### src/rtl/uart_rx_pacote_if.sv
// ---------------------------------------------------------------------------
// uart_rx_pacote_if
// Serial line plus decoded status packet of the game UART receiver.
//   rx              serial input, idle high
//   data            last complete packet {byte0, byte1}
//   valid           one-cycle pulse when data/fields update
//   estado          data[15:12]
//   macro           data[11:8]
//   micro           data[7:4]
//   resultado_macro data[3:2]
//   resultado_jogo  data[1:0]
//   frame_error     one-cycle pulse on bad stop bit or inter-byte timeout
// master: the receiver (consumes rx, produces the packet)
// slave : the line driver / packet consumer
// ---------------------------------------------------------------------------
interface uart_rx_pacote_if;
    logic        rx;
    logic [15:0] data;
    logic        valid;
    logic [3:0]  estado;
    logic [3:0]  macro;
    logic [3:0]  micro;
    logic [1:0]  resultado_macro;
    logic [1:0]  resultado_jogo;
    logic        frame_error;

    modport master (
        input  rx,
        output data, valid, estado, macro, micro,
               resultado_macro, resultado_jogo, frame_error
    );

    modport slave (
        output rx,
        input  data, valid, estado, macro, micro,
               resultado_macro, resultado_jogo, frame_error
    );
endinterface

### src/rtl/uart_rx_pacote.sv
// ---------------------------------------------------------------------------
// uart_rx_pacote
// Receives the game's 16-bit status packet as two 8N1 bytes (high byte
// first) and splits it into its status fields.
//   clock  system clock, rising edge
//   reset  asynchronous, active-low
//   bus    uart_rx_pacote_if.master: rx in; data, fields, valid,
//          frame_error out
// ---------------------------------------------------------------------------
module uart_rx_pacote #(
    parameter int CLKS_PER_BIT = 434,
    parameter int TIMEOUT_BITS = 20
) (
    input  logic             clock,
    input  logic             reset,
    uart_rx_pacote_if.master bus
);
    localparam int CNT_W     = (CLKS_PER_BIT > 1) ? $clog2(CLKS_PER_BIT) : 1;
    localparam int GAP_LIMIT = TIMEOUT_BITS * CLKS_PER_BIT;
    localparam int GAP_W     = $clog2(GAP_LIMIT + 1);

    localparam logic [CNT_W-1:0] HALF_M1 = CNT_W'(CLKS_PER_BIT / 2 - 1);
    localparam logic [CNT_W-1:0] FULL_M1 = CNT_W'(CLKS_PER_BIT - 1);
    localparam logic [GAP_W-1:0] GAP_M1  = GAP_W'(GAP_LIMIT - 1);

    typedef enum logic [2:0] {IDLE, START, DATA, STOP, GAP} state_t;

    state_t            state;
    logic              rx_meta;
    logic              rx_s;
    logic [CNT_W-1:0]  cnt;
    logic [2:0]        bit_idx;
    logic [7:0]        shift;
    logic              byte_idx;
    logic [7:0]        high_byte;
    logic [GAP_W-1:0]  gap_cnt;
    logic [15:0]       data_r;
    logic              valid_r;
    logic              frame_error_r;

    // rx is asynchronous to clock; idle level is high so reset to 1
    always_ff @(posedge clock or negedge reset) begin
        if (!reset) begin
            rx_meta <= 1'b1;
            rx_s    <= 1'b1;
        end else begin
            rx_meta <= bus.rx;
            rx_s    <= rx_meta;
        end
    end

    always_ff @(posedge clock or negedge reset) begin
        if (!reset) begin
            state         <= IDLE;
            cnt           <= '0;
            bit_idx       <= '0;
            shift         <= '0;
            byte_idx      <= 1'b0;
            high_byte     <= '0;
            gap_cnt       <= '0;
            data_r        <= '0;
            valid_r       <= 1'b0;
            frame_error_r <= 1'b0;
        end else begin
            valid_r       <= 1'b0;
            frame_error_r <= 1'b0;
            case (state)
                IDLE: begin
                    if (!rx_s) begin
                        state <= START;
                        cnt   <= '0;
                    end
                end
                START: begin
                    if (cnt == HALF_M1) begin
                        cnt <= '0;
                        if (rx_s) begin
                            // Glitch: silently resume waiting; a pending high
                            // byte keeps its timeout window alive via GAP.
                            state   <= byte_idx ? GAP : IDLE;
                            gap_cnt <= '0;
                        end else begin
                            state   <= DATA;
                            bit_idx <= '0;
                        end
                    end else begin
                        cnt <= cnt + 1'b1;
                    end
                end
                DATA: begin
                    // Sampling one full bit after mid-start lands mid-bit
                    if (cnt == FULL_M1) begin
                        cnt   <= '0;
                        shift <= {rx_s, shift[7:1]};
                        if (bit_idx == 3'd7) begin
                            state <= STOP;
                        end else begin
                            bit_idx <= bit_idx + 1'b1;
                        end
                    end else begin
                        cnt <= cnt + 1'b1;
                    end
                end
                STOP: begin
                    if (cnt == FULL_M1) begin
                        cnt <= '0;
                        if (!rx_s) begin
                            frame_error_r <= 1'b1;
                            byte_idx      <= 1'b0;
                            state         <= IDLE;
                        end else if (!byte_idx) begin
                            high_byte <= shift;
                            byte_idx  <= 1'b1;
                            gap_cnt   <= '0;
                            state     <= GAP;
                        end else begin
                            data_r   <= {high_byte, shift};
                            valid_r  <= 1'b1;
                            byte_idx <= 1'b0;
                            state    <= IDLE;
                        end
                    end else begin
                        cnt <= cnt + 1'b1;
                    end
                end
                GAP: begin
                    if (!rx_s) begin
                        state <= START;
                        cnt   <= '0;
                    end else if (gap_cnt == GAP_M1) begin
                        frame_error_r <= 1'b1;
                        byte_idx      <= 1'b0;
                        state         <= IDLE;
                    end else begin
                        gap_cnt <= gap_cnt + 1'b1;
                    end
                end
                default: state <= IDLE;
            endcase
        end
    end

    assign bus.data            = data_r;
    assign bus.valid           = valid_r;
    assign bus.frame_error     = frame_error_r;
    assign bus.estado          = data_r[15:12];
    assign bus.macro           = data_r[11:8];
    assign bus.micro           = data_r[7:4];
    assign bus.resultado_macro = data_r[3:2];
    assign bus.resultado_jogo  = data_r[1:0];
endmodule

### src/flat_wrapper.sv
// flat-port wrapper written by rule: the top's interface ports become plain ports
module uart_rx_pacote_flat 
#(
    parameter int CLKS_PER_BIT = 434,
    parameter int TIMEOUT_BITS = 20
)
  (clock, reset, bus_rx, bus_data, bus_valid, bus_estado, bus_macro, bus_micro, bus_resultado_macro, bus_resultado_jogo, bus_frame_error);
  uart_rx_pacote_if bus_i ();
  input  logic clock;
  input  logic reset;
  input wire logic [$bits(bus_i.rx)-1:0] bus_rx;
  output wire logic [$bits(bus_i.data)-1:0] bus_data;
  output wire logic [$bits(bus_i.valid)-1:0] bus_valid;
  output wire logic [$bits(bus_i.estado)-1:0] bus_estado;
  output wire logic [$bits(bus_i.macro)-1:0] bus_macro;
  output wire logic [$bits(bus_i.micro)-1:0] bus_micro;
  output wire logic [$bits(bus_i.resultado_macro)-1:0] bus_resultado_macro;
  output wire logic [$bits(bus_i.resultado_jogo)-1:0] bus_resultado_jogo;
  output wire logic [$bits(bus_i.frame_error)-1:0] bus_frame_error;
  assign bus_i.rx = bus_rx;
  assign bus_data = bus_i.data;
  assign bus_valid = bus_i.valid;
  assign bus_estado = bus_i.estado;
  assign bus_macro = bus_i.macro;
  assign bus_micro = bus_i.micro;
  assign bus_resultado_macro = bus_i.resultado_macro;
  assign bus_resultado_jogo = bus_i.resultado_jogo;
  assign bus_frame_error = bus_i.frame_error;
  uart_rx_pacote #(.CLKS_PER_BIT(CLKS_PER_BIT), .TIMEOUT_BITS(TIMEOUT_BITS)) u_core (.clock(clock), .reset(reset), .bus(bus_i));
endmodule
### config.mk
export PLATFORM = asap7
export DESIGN_NAME = uart_rx_pacote_flat
export DESIGN_NICKNAME = d
export VERILOG_FILES = /design/src/rtl/uart_rx_pacote_if.sv /design/src/rtl/uart_rx_pacote.sv /design/src/flat_wrapper.sv
export SDC_FILE = /design/constraint.sdc
export NUM_CORES = 1
export LEC_CHECK = 0
export BUFFER_PORTS_ARGS = -buffer_cell BUFx2_ASAP7_75t_R
export CAP_MARGIN = 20
export CORE_MARGIN = 1
export CORE_UTILIZATION = 35
export CORNER = WC
export CTS_CLUSTER_SIZE = 28
export DETAILED_ROUTE_END_ITERATION = 10
export GPL_ROUTABILITY_DRIVEN = 1
export GPL_TIMING_DRIVEN = 0
export MAX_ROUTING_LAYER = M5
export PLACE_DENSITY_LB_ADDON = 0.3
export SYNTH_ARGS = -nofsm -noshare
export SYNTH_HDL_FRONTEND = slang
export SYNTH_SLANG_ARGS = --single-unit
export TNS_END_PERCENT = 10
### constraint.sdc
# times in ps, capacitances in fF
create_clock -name clock -period 580 [get_ports clock]
set_clock_uncertainty 5 [all_clocks]
set_input_delay 174 -clock clock [delete_from_list [all_inputs] [get_ports clock]]
set_output_delay 174 -clock clock [all_outputs]
set_load 2 [all_outputs]
== Word-level counts from Yosys, hierarchy flattened ==
Index checks and enable logic that the tools add are counted.

* Bits in registers: 66
* Bits in latches: 0
* Bits in writable memories: 0
* ROM bits: 0
* Input bits: 3
* Output and inout bits: 34
* Logic and storage cells: 98
* Memories kept: 0

* Add/subtract/negate cells: 3
* Multipliers: 0
* Div/mod/pow operators: 0
* Order comparisons: 0
* Equality and inequality tests: 23
* Shift operators: 0
* Mux-type cells: 44
* Bitwise logic cells: 1
* Reductions and logical operators: 15

{| class="wikitable"
|+ Operators by type and width
! operator !! count
|-
| 2-to-1 mux 14 bit || 7
|-
| 2-to-1 mux 3 bit || 15
|-
| case mux 14 bit (3 select lines) || 1
|-
| 2-to-1 mux 9 bit || 3
|-
| case mux 9 bit (3 select lines) || 1
|-
| inequality test 2 x 1 -> 1 bit, second input constant || 8
|-
| case mux 3 bit (5 select lines) || 1
|-
| adder 14 x 1 -> 14 bit, second input constant || 1
|-
| equality test 14 bit, second input constant || 1
|-
| 2-to-1 mux 1 bit || 13
|-
| inequality test 2 bit, second input constant || 6
|-
| AND reduction 4 bit || 3
|-
| adder 9 x 1 -> 9 bit, second input constant || 1
|-
| equality test 9 x 8 -> 1 bit, second input constant || 1
|-
| equality test 9 bit, second input constant || 1
|-
| AND reduction 8 bit || 1
|-
| equality test 3 x 2 -> 1 bit, second input constant || 2
|-
| equality test 3 bit, second input constant || 2
|-
| case mux 3 bit (2 select lines) || 1
|-
| AND reduction 6 bit || 1
|-
| nonzero test 3 bit || 2
|-
| AND reduction 5 bit || 1
|-
| case mux 1 bit (2 select lines) || 2
|-
| AND reduction 2 bit || 2
|-
| 7 further kinds || 9
|}

== Longest topological paths before layout ==
Gate-level depths: netlist of the first run.

* Depth after elaboration: 4
* Depth in mapped cells: 8
* Depth with buffers taken out: 5

== Worst setup path before layout of the first run ==
Ideal clock, no wire load.

* Path type: register to register
* Start: register u_core.gap_cnt[0]
* End: register u_core.gap_cnt[11]
* Library setup time: 10.9 ps
* Arrival time: 467.5 ps
* Required time: 564.1 ps
* Setup slack: 96.5 ps
* Stages on the path, launching flop included: 7
* Buffers on the path: 1
* Period minus slack after synthesis: 483.5 ps
* Cells stage by stage: DFFASRHQNx1 -> OR4x1 -> OR4x1 -> OA21x2 -> OR5x1 -> AO32x1 -> BUFx3

* Longest elaborated chain between the ends: 4
* Elaborated cells between the ends (all ways): 7
* Those cells by class: add/sub (1); eq/ne (2); mux (3); reduce/logical (1)

{| class="wikitable"
|+ RTL lines
! what !! line !! RTL
|-
| start, declared || uart_rx_pacote.sv:36 || <nowiki>logic [GAP_W-1:0] gap_cnt;</nowiki>
|-
| start signal, assigned || uart_rx_pacote.sv:135 || <nowiki>gap_cnt <= gap_cnt + 1'b1;</nowiki>
|-
| adder 14 x 1 -> 14 bit || uart_rx_pacote.sv:135 ||
|-
| 2-to-1 mux 14 bit || uart_rx_pacote.sv:130 || <nowiki>end else if (gap_cnt == GAP_M1) begin</nowiki>
|-
| 2-to-1 mux 14 bit || uart_rx_pacote.sv:127 || <nowiki>if (!rx_s) begin</nowiki>
|-
| case mux 14 bit (3 select lines) || uart_rx_pacote.sv:67 || <nowiki>case (state)</nowiki>
|}

Several ways; a longest one is shown, not always the timed one. The select of a mux whose other input is x is not followed.
A chain may end at the register's enable or synchronous reset.

== Final worst setup path of the first run ==
Same ends and word-level chain as after synthesis.

==> metrics.cfg, run 1 <==
[worst_setup_path]
critPathMaxStageDelay_ps = 124
timing.rr.start = u_core.gap_cnt[0]$_DFFE_PN0P_
path_max_fanout = 7
cp-start-kind = register
r2r_cells = 6
setup.worst_path.start = u_core.gap_cnt[0]$_DFFE_PN0P_
cp_data_required_time_ps = 662
r2r-end = u_core.gap_cnt[11]$_DFFE_PN0P_
path_common_cell = OR4x1
rrSetupSlack_ps = 65
arrival_ps = 597
worstPathCellList = OR4x1, OR4x1, OA21x2, OR5x1, AO32x1, BUFx3
crit_slowest_cell = DFFASRHQNx1
cp-end-kind = register
crit_type = register to register

[placed_design]
dpl_cell_area_um2 = 62.7
finalWeightedCongestion = 0.576
portBuffers = 36
dp_cells = 579
hpwl_um = 726

[grt]
grt_usage_pct = 7.85
grt_max_degree = 30
grt_pass1_wl_um = 1630
grt_pass1_vias = 3440
overflow = 0

[sta]
fmax_mhz = 1940
setup_tns_ps = 0
min_period_ps = 515
slew_headroom_pct = 56.8
grt_setup_unrepaired = no
slew_violations = 0
post-route-period-util_pct = 88.8
setup_viol = 0
tightestPinTransition_ps = 138
hold_violations = 0

[finish]
final_common_cell = BUFx2
drive_gt1_share_pct = 35.1
final_util_pct = 42.8
final_cells = 594
area_growth_pct = 19.2
final_cell_mix = BUFx2, DFFASRHQNx1, TIEHIx1
design_area_um2 = 64.3
final_nets = 503
diodes = 0

[pwr]
combPwrFrac_pct = 5.6
p_sw_share_pct = 31.1
seqPwrFrac_pct = 42.2
p_leak_uw = 0.802
p_int_uw = 95.8
total_power_uw = 140
p_clk_share_pct = 52.2
p_sw_uw = 43.6
vdd_ir_drop_max_mv = 0.693
power_density_mw_per_mm2 = 2180

[synthesis]
synth_simple_gate_area_share_pct = 23.8
yosysWarningCount = 1
syn_area_per_cell_um2 = 0.140
ys_ff_latch = 66
synthTopCellsByArea = DFFASRHQNx1, OA21x2, BUFx2
yosysTopAreaCell = DFFASRHQNx1
synth_adder_area_share_pct = 0
ys_types = 29
synth_top_area_share_pct = 46.4
yosysSeqAreaShare_pct = 46.4
synth_comb_area_leader = simple AND/OR/NAND/NOR gates
synth.cell_area_um2 = 53.9
synthCells = 386
synth_compound_area_share_pct = 18.4
synthXorXnorAreaFrac_pct = 1.49

[detailed_routing]
vias = 3810
post_drt_wl_per_cell_um = 1.64
ant_nets = 0
m2Wirelength_um = 395
drt_iter0_markers = 78
wl_m4_um = 69
drt_first_pass_iters = 3
drc = 0
route.m3.wl_um = 485
via_per_inst = 6.41
wl_um = 977

[floorplanning]
coreArea_um2 = 150
start_util_pct = 35.9
num_rows = 45
die_area_um2 = 208
die_x_um = 14.4
io_pins = 37
die_h_um = 14.4

[cts]
cts_buffer_depth = 2
numCtsBuffers = 9
numClockSinks = 66
cts-root-buf = BUFx4
clk_latency_ps = 92
htree_levels = 3
cts_tree = done
ctsHoldBuffers = 0
cts_resized = 0
clk_pin_slew_ps = 33
cts_setup_buffers = 0

[worst_hold_path]
hold_depth = 1
hold_start = u_core.rx_meta$_DFF_PN1_
hold_end = u_core.rx_s$_DFF_PN1_
hold_path_class = register to register

[outcome]
status = completed

[run]
drv_cap = 0

[critical path: cells and delay by family, from the launching register on]
kind / cells / cell delay (ps)
AND/OR/NAND/NOR: 3 / 256
flip-flops: 1 / 124
AO/OA/AOI/OAI: 2 / 97
buffers and inverters: 1 / 28
[cells by family after synthesis]
family / Yosys count
DFF: 66
other: 1
and+or+nand+nor: 134
buffers and inverters: 93
xor gates and xnor gates: 5
AOI/OAI and AO/OA: 87
[stage by stage]
stage / setup slack (ps) / hold WS [ps]
global route: 55.2 / 62.5
finish: 65.1 / 63.1
detailed placement: 72.2 / 63.9
floorplan: 96.5 / 62.2
global placement: 74.8 / 63.6
CTS: 66.2 / 63.9
[metal layers]
| metal | vias to the layer above | track usage (%) | share of wire (%) |
|---|---|---|---|
| M7 | - | - | 0 |
| M6 | 0 | - | 0 |
| M5 | 0 | 2.45 | 2.9 |
| M4 | 23 | 1.76 | 7.1 |
| M3 | 183 | 11.8 | 50 |
| M2 | 2139 | 13.5 | 40 |
| M1 | 1465 | - | - |
[synth_stat cells, drive strengths merged]
cell type and n:
AO22 2, AOI22 2, NAND2 22, OR2 5, OA211 10, OAI21 3, AND2 30, NOR2 12
AO211 1, OR3 12, AND4 9, XNOR2 4, AND3 12, AND5 7, BUF 41, NOR3 4
AO32 6, DFFASRHQN 66, INV 52, OA22 1, AOI21 22, AO31 2, OA21 29, OR4 10
XOR2 1, AO21 9, TIEHI 1, OR5 11
[power groups by stage]
stage,Sequential (µW),Clock (µW),Combinational (µW)
global route,59.1,78.7,8.47
floorplan,61.0,0,4.04
detailed placement,60.9,0,7.76
CTS,59.2,74.8,7.77
global placement,61.0,0,6.58
finish,59.2,73.1,7.83
[how the worst max path moves through the flow]
stage | slack, ps | endpoint
after floorplan | 97 | u_core.gap_cnt[11]$_DFFE_PN0P_
after global placement | 75 | u_core.gap_cnt[11]$_DFFE_PN0P_
after detailed placement | 72 | u_core.gap_cnt[11]$_DFFE_PN0P_
after CTS | 66 | u_core.gap_cnt[11]$_DFFE_PN0P_
after global routing | 55 | u_core.bus.data[9]$_DFFE_PN0P_
final | 65 | u_core.gap_cnt[11]$_DFFE_PN0P_
[final cells by class]
cell class                      count  area [µm²]
Fill cell                         772        86.0
Clock buffer                       11        1.33
Tie cell                           66        2.89
Inverter                           52        2.27
Multi-Input combinational cell    226        23.5
Sequential cell                    66        25.0
Tap cell                           90        2.62
Timing Repair Buffer               38        3.28
Clock inverter                      4       0.292
Buffer                             41        3.02
[registers in the layout, summed over array words and instances (netlist names), 3 cells and up]
register	flops
u_core.bus.data	16
u_core.gap_cnt	14
u_core.cnt	9
u_core.high_byte	8
u_core.shift	8
u_core.bit_idx	3
u_core.state	3
No activity file was read; power rests on OpenSTA's default activity.
==> run 2: changes to the inputs <==
--- a/config.mk
+++ b/config.mk
@@ -5,13 +5,13 @@
 export SDC_FILE = /design/constraint.sdc
 export NUM_CORES = 1
 export LEC_CHECK = 0
-export BUFFER_PORTS_ARGS = -buffer_cell BUFx2_ASAP7_75t_R
 export CAP_MARGIN = 20
 export CORE_MARGIN = 1
 export CORE_UTILIZATION = 35
 export CORNER = WC
 export CTS_CLUSTER_SIZE = 28
 export DETAILED_ROUTE_END_ITERATION = 10
+export DONT_BUFFER_PORTS = 1
 export GPL_ROUTABILITY_DRIVEN = 1
 export GPL_TIMING_DRIVEN = 0
 export MAX_ROUTING_LAYER = M5
==> run 2 against run 1 <==
Against the previous run:
- via count decreased by 3.1%
- first-iteration DRC count increased by 17%
- final cell count decreased by 6.2%
- die area unchanged
- cell area decreased by 4.9%
- highest routed layer unchanged
- core utilization decreased by 2.1 points
- hold slack got worse by 28 ps
- combinational power decreased by 43%
- global-route usage decreased by 0.066 points
- largest power group unchanged
- clock power increased by 3.8%
- sequential share of layout area increased by 2.0 points
- sequential power about the same
==> metrics.cfg, run 2 (synthesized netlist as in run 1, its figures left out) <==
[worst_setup_path]
worstPathCellList = OR4x1, OR4x1, OA21x2, OR5x1, AO32x1, BUFx3
path_delay_family = simple AND/OR/NAND/NOR gates
cp-start-kind = register
path_common_cell = OR4x1
cp_data_required_time_ps = 666
path_max_fanout = 7
cp-end-kind = register
crit_slowest_cell = DFFASRHQNx1
critPathMaxStageDelay_ps = 125
arrival_ps = 597
worst-path-buf-inv = 1
crit_type = register to register

[detailed_routing]
wl_m4_um = 83
via_per_inst = 6.62
route.m3.wl_um = 487
drt_first_pass_iters = 3
m2Wirelength_um = 381
ant_nets = 0
wl_um = 977
vias = 3690
drc = 0
drt_iter0_markers = 91
post_drt_wl_per_cell_um = 1.75

[cts]
cts_resized = 0
clk_latency_ps = 94
cts_buffer_depth = 2
htree_levels = 3
cts_setup_buffers = 0
ctsHoldBuffers = 0
cts-root-buf = BUFx4
clk_pin_slew_ps = 36
numCtsBuffers = 9
cts_tree = done
numClockSinks = 66

[sta]
tightestPinTransition_ps = 133
slew_violations = 0
slew_headroom_pct = 58.5
setup_tns_ps = 0
post-route-period-util_pct = 88.1
grt_setup_unrepaired = no
min_period_ps = 511
fmax_mhz = 1960
setup_viol = 0
hold_violations = 0
layout_setup_ws_ps = 68.8

[finish]
register_area_um2 = 25.0
largest_reg_flops = 16
design_area_um2 = 61.1
drive_gt1_share_pct = 30.0
final_nets = 465
diodes = 0
area_growth_pct = 13.3
fill_cells = 742
multi_input_area_um2 = 23.5
final_cell_mix = DFFASRHQNx1, TIEHIx1, INVx1
final_util_pct = 40.7

[pwr]
vdd_ir_drop_max_mv = 0.757
p_leak_uw = 0.712
power_density_mw_per_mm2 = 2280

[floorplanning]
num_rows = 45
io_pins = 37
start_util_pct = 35.9
die_area_um2 = 208
die_x_um = 14.4
die_h_um = 14.4
coreArea_um2 = 150

[grt]
overflow = 0
grt_max_degree = 67
grt_pass1_vias = 3394
grt_usage_pct = 7.79
grt_pass1_wl_um = 1600

[placed_design]
dpl_cell_area_um2 = 59.4
finalWeightedCongestion = 0.593
portBuffers = 0
post-place-ws_ps = 77.7
hpwl_um = 695

[worst_hold_path]
hold_path_class = primary input to async pin

[outcome]
status = completed

[run]
drv_cap = 0

==> run 2: cell types whose count changed in the layout (fill, tap and decap cells not counted), sizes merged <==
cell / change
BUF: -39
INV: +2
==> run 2: report_power, final <==
| group | total (µW) | switching (µW) | internal [µW] |
|---|---|---|---|
| Combinational | 4.44 | 3.55 | 0.328 |
| Sequential | 59.1 | 0.0416 | 58.9 |
| Clock | 75.9 | 43.3 | 32.6 |
| Total | 139 | 46.9 | 91.8 |
==> run 2: final timing paths <==
| kind | start | endpoint | slack, ps | depth (start not counted) |
|---|---|---|---|---|
| worst min register to register | u_core.rx_meta$_DFF_PN1_ | u_core.rx_s$_DFF_PN1_ | 62 | 1 |
| worst max register to register | u_core.gap_cnt[0]$_DFFE_PN0P_ | u_core.gap_cnt[11]$_DFFE_PN0P_ | 69 | 6 |
| worst min-delay path | reset | u_core.bus.data[11]$_DFFE_PN0P_ | 35 | 0 |
| worst max-delay path | u_core.gap_cnt[0]$_DFFE_PN0P_ | u_core.gap_cnt[11]$_DFFE_PN0P_ | 69 | 6 |
| min in group clock | bus_rx | u_core.rx_meta$_DFF_PN1_ | 43 | 0 |
| max in group asynchronous | reset | u_core.rx_meta$_DFF_PN1_ | 486 | 0 |
==> run 2: per-layer routing <==
| layer | global-route usage, % | share of wire, % | vias up |
|---|---|---|---|
| M7 | - | 0 | - |
| M6 | - | 0 | 0 |
| M5 | 2.47 | 2.6 | 0 |
| M4 | 2.01 | 8.5 | 25 |
| M3 | 12.0 | 50 | 195 |
| M2 | 12.7 | 39 | 2080 |
| M1 | - | - | 1390 |
==> run 2: area by class of cell <==
| cell class | instances | share of cell area, % |
|---|---|---|
| clock inverters | 6 | 0.979 |
| well taps | 90 | 4.30 |
| inverters | 52 | 3.72 |
| clock buffers | 10 | 1.84 |
| flip-flops and latches | 66 | 41.0 |
| plain buffers | 41 | 4.94 |
| tie cells | 66 | 4.73 |
| multi-input cells | 226 | 38.5 |
==> run 2: per-stage QoR <==
step	power, µW	hold WS, ps	instances
2_1_floorplan	65.0	62.2	451
6_report	139	35.4	557
4_1_cts	141	30.5	557
5_1_grt	145	27.3	557
3_5_place_dp	65.3	63.3	541
3_3_place_gp	65.2	63.8	541
==> run 2: worst reg2reg max path, delay by kind of cell, from the launching register on <==
| kind | cells | stage delay [ps] |
|---|---|---|
| simple gates | 3 | 255 |
| buf+inv | 1 | 28 |
| compound gates | 2 | 96 |
| flops | 1 | 125 |
==> run 3: changes to the inputs <==
--- a/config.mk
+++ b/config.mk
@@ -7,13 +7,12 @@
 export LEC_CHECK = 0
 export CAP_MARGIN = 20
 export CORE_MARGIN = 1
-export CORE_UTILIZATION = 35
+export CORE_UTILIZATION = 30
 export CORNER = WC
 export CTS_CLUSTER_SIZE = 28
 export DETAILED_ROUTE_END_ITERATION = 10
 export DONT_BUFFER_PORTS = 1
 export GPL_ROUTABILITY_DRIVEN = 1
-export GPL_TIMING_DRIVEN = 0
 export MAX_ROUTING_LAYER = M5
 export PLACE_DENSITY_LB_ADDON = 0.3
 export SYNTH_ARGS = -nofsm -noshare
==> run 3 against run 2 <==
Against the previous run:
- die area grew 14%
- first-iteration DRC count stayed put
- non-clock buffer count down 35
- fmax is 1.9% higher
- clock-buffer cell count up 1
- critical path type unchanged
- largest power group unchanged
==> metrics.cfg, run 3 (synthesized netlist as in run 1, its figures left out) <==
[detailed_routing]
post_drt_wl_per_cell_um = 1.72
wl_um = 909
m2Wirelength_um = 374
via_per_inst = 6.51
drc = 0
drt_first_pass_iters = 4
route.m3.wl_um = 455
vias = 3450
drt_iter0_markers = 91
ant_nets = 0
wl_m4_um = 51
top_layer_used = M5

[worst_setup_path]
worstPathCellList = INVx1, AND3x1, AND5x1, BUFx2, OA21x2
critPathMaxStageDelay_ps = 132
crit_slowest_cell = DFFASRHQNx1
path_max_fanout = 20
cp-end-kind = register
rrSetupSlack_ps = 78
cp-start-kind = register
r2r_cells = 5
r2r-end = u_core.bus.data[2]$_DFFE_PN0P_
worst-path-buf-inv = 2
timing.rr.start = u_core.state[0]$_DFFE_PN0P_
path_delay_family = buffers and inverters
arrival_ps = 561
crit_type = register to register
cp_data_required_time_ps = 640

[sta]
fmax_mhz = 1990
tightestPinTransition_ps = 176
slew_headroom_pct = 44.9
slew_violations = 0
setup_viol = 0
setup_tns_ps = 0
grt_setup_unrepaired = no
hold_violations = 0
post-route-period-util_pct = 86.5
min_period_ps = 502

[cts]
clk_pin_slew_ps = 34
htree_levels = 3
cts_resized = 0
cts_setup_buffers = 0
cts_buffer_depth = 2
ctsHoldBuffers = 0
cts_tree = done
numCtsBuffers = 9
numClockSinks = 66
clk_latency_ps = 93
cts-root-buf = BUFx4

[finish]
fill_cells = 804
drive_gt1_share_pct = 24.3
area_growth_pct = 8.85
register_area_um2 = 25.0
design_area_um2 = 58.7
final_cell_mix = DFFASRHQNx1, TIEHIx1, INVx1
final_nets = 430
largest_reg_flops = 16
diodes = 0
multi_input_area_um2 = 23.5

[placed_design]
dpl_cell_area_um2 = 57.0
hpwl_um = 631
finalWeightedCongestion = 0.586
portBuffers = 0

[floorplanning]
die_x_um = 15.4
io_pins = 37
die_h_um = 15.4
die_area_um2 = 237
coreArea_um2 = 176
num_rows = 49
start_util_pct = 30.5

[grt]
grt_pass1_vias = 3094
overflow = 0
grt_pass1_wl_um = 1490
grt_max_degree = 67
grt_usage_pct = 6.27

[pwr]
power_density_mw_per_mm2 = 2300
vdd_ir_drop_max_mv = 0.698
p_leak_uw = 0.635

[worst_hold_path]
hold_path_class = primary input to async pin

[outcome]
status = completed

[run]
drv_cap = 0

run 3: through the flow:
| step | total power (µW) | setup WS (ps) | instances | hold WS [ps] | util (%) |
|---|---|---|---|---|---|
| finish | 135 | 78.4 | 530 | 42.2 | 33.2 |
| global route | 141 | 63.3 | 530 | 32.4 | 33.2 |
| CTS | 137 | 79.1 | 530 | 37.8 | 33.2 |
| detailed placement | 65.1 | 84.2 | 514 | 63.0 | 32.3 |
| global placement | 65.1 | 83.9 | 514 | 62.6 | 32.3 |
| floorplan | 65.0 | 96.5 | 451 | 62.2 | - |
run 3: area by class of cell:
type | count | share of cell area (%)
timing repair buffer | 6 | 0.770
inverter | 52 | 3.88
tap | 98 | 4.87
clock buffer | 11 | 1.99
clock inverter | 5 | 0.795
multi-input combinational | 226 | 40.1
sequential | 66 | 42.6
tie | 66 | 4.92
run 3: worst reg2reg max path, stage delays in order, from the launching register on:
cell,delay [ps]
DFFASRHQNx1,132
INVx1,60
AND3x1,64
AND5x1,73
BUFx2,84
OA21x2,57
run 3: how the worst max path moves through the flow:
stage / startpoint / to / slack, ps / cells past startpoint
after global placement: u_core.state[0]$_DFFE_PN0P_ / u_core.bus.data[10]$_DFFE_PN0P_ / 84 / 5
after CTS: u_core.state[0]$_DFFE_PN0P_ / u_core.bus.data[2]$_DFFE_PN0P_ / 79 / 5
after global routing: u_core.state[0]$_DFFE_PN0P_ / u_core.bus.data[2]$_DFFE_PN0P_ / 63 / 5
after floorplan: u_core.gap_cnt[0]$_DFFE_PN0P_ / u_core.gap_cnt[11]$_DFFE_PN0P_ / 97 / 6
final: u_core.state[0]$_DFFE_PN0P_ / u_core.bus.data[2]$_DFFE_PN0P_ / 78 / 5
after detailed placement: u_core.state[0]$_DFFE_PN0P_ / u_core.bus.data[8]$_DFFE_PN0P_ / 84 / 5
run 3: report_power, final:
group          internal, µW  switching [µW]  total, µW
Sequential             59.0           0.217       59.3
Clock                  31.5            39.8       71.4
Combinational         0.261            3.36       4.11
Total                  90.8            43.4        135
run 3: layer usage:
metal / global-route usage (%) / vias up
M7: - / -
M6: - / 0
M5: 2.20 / 0
M4: 1.39 / 29
M3: 9.36 / 164
M2: 10.7 / 1937
M1: - / 1320
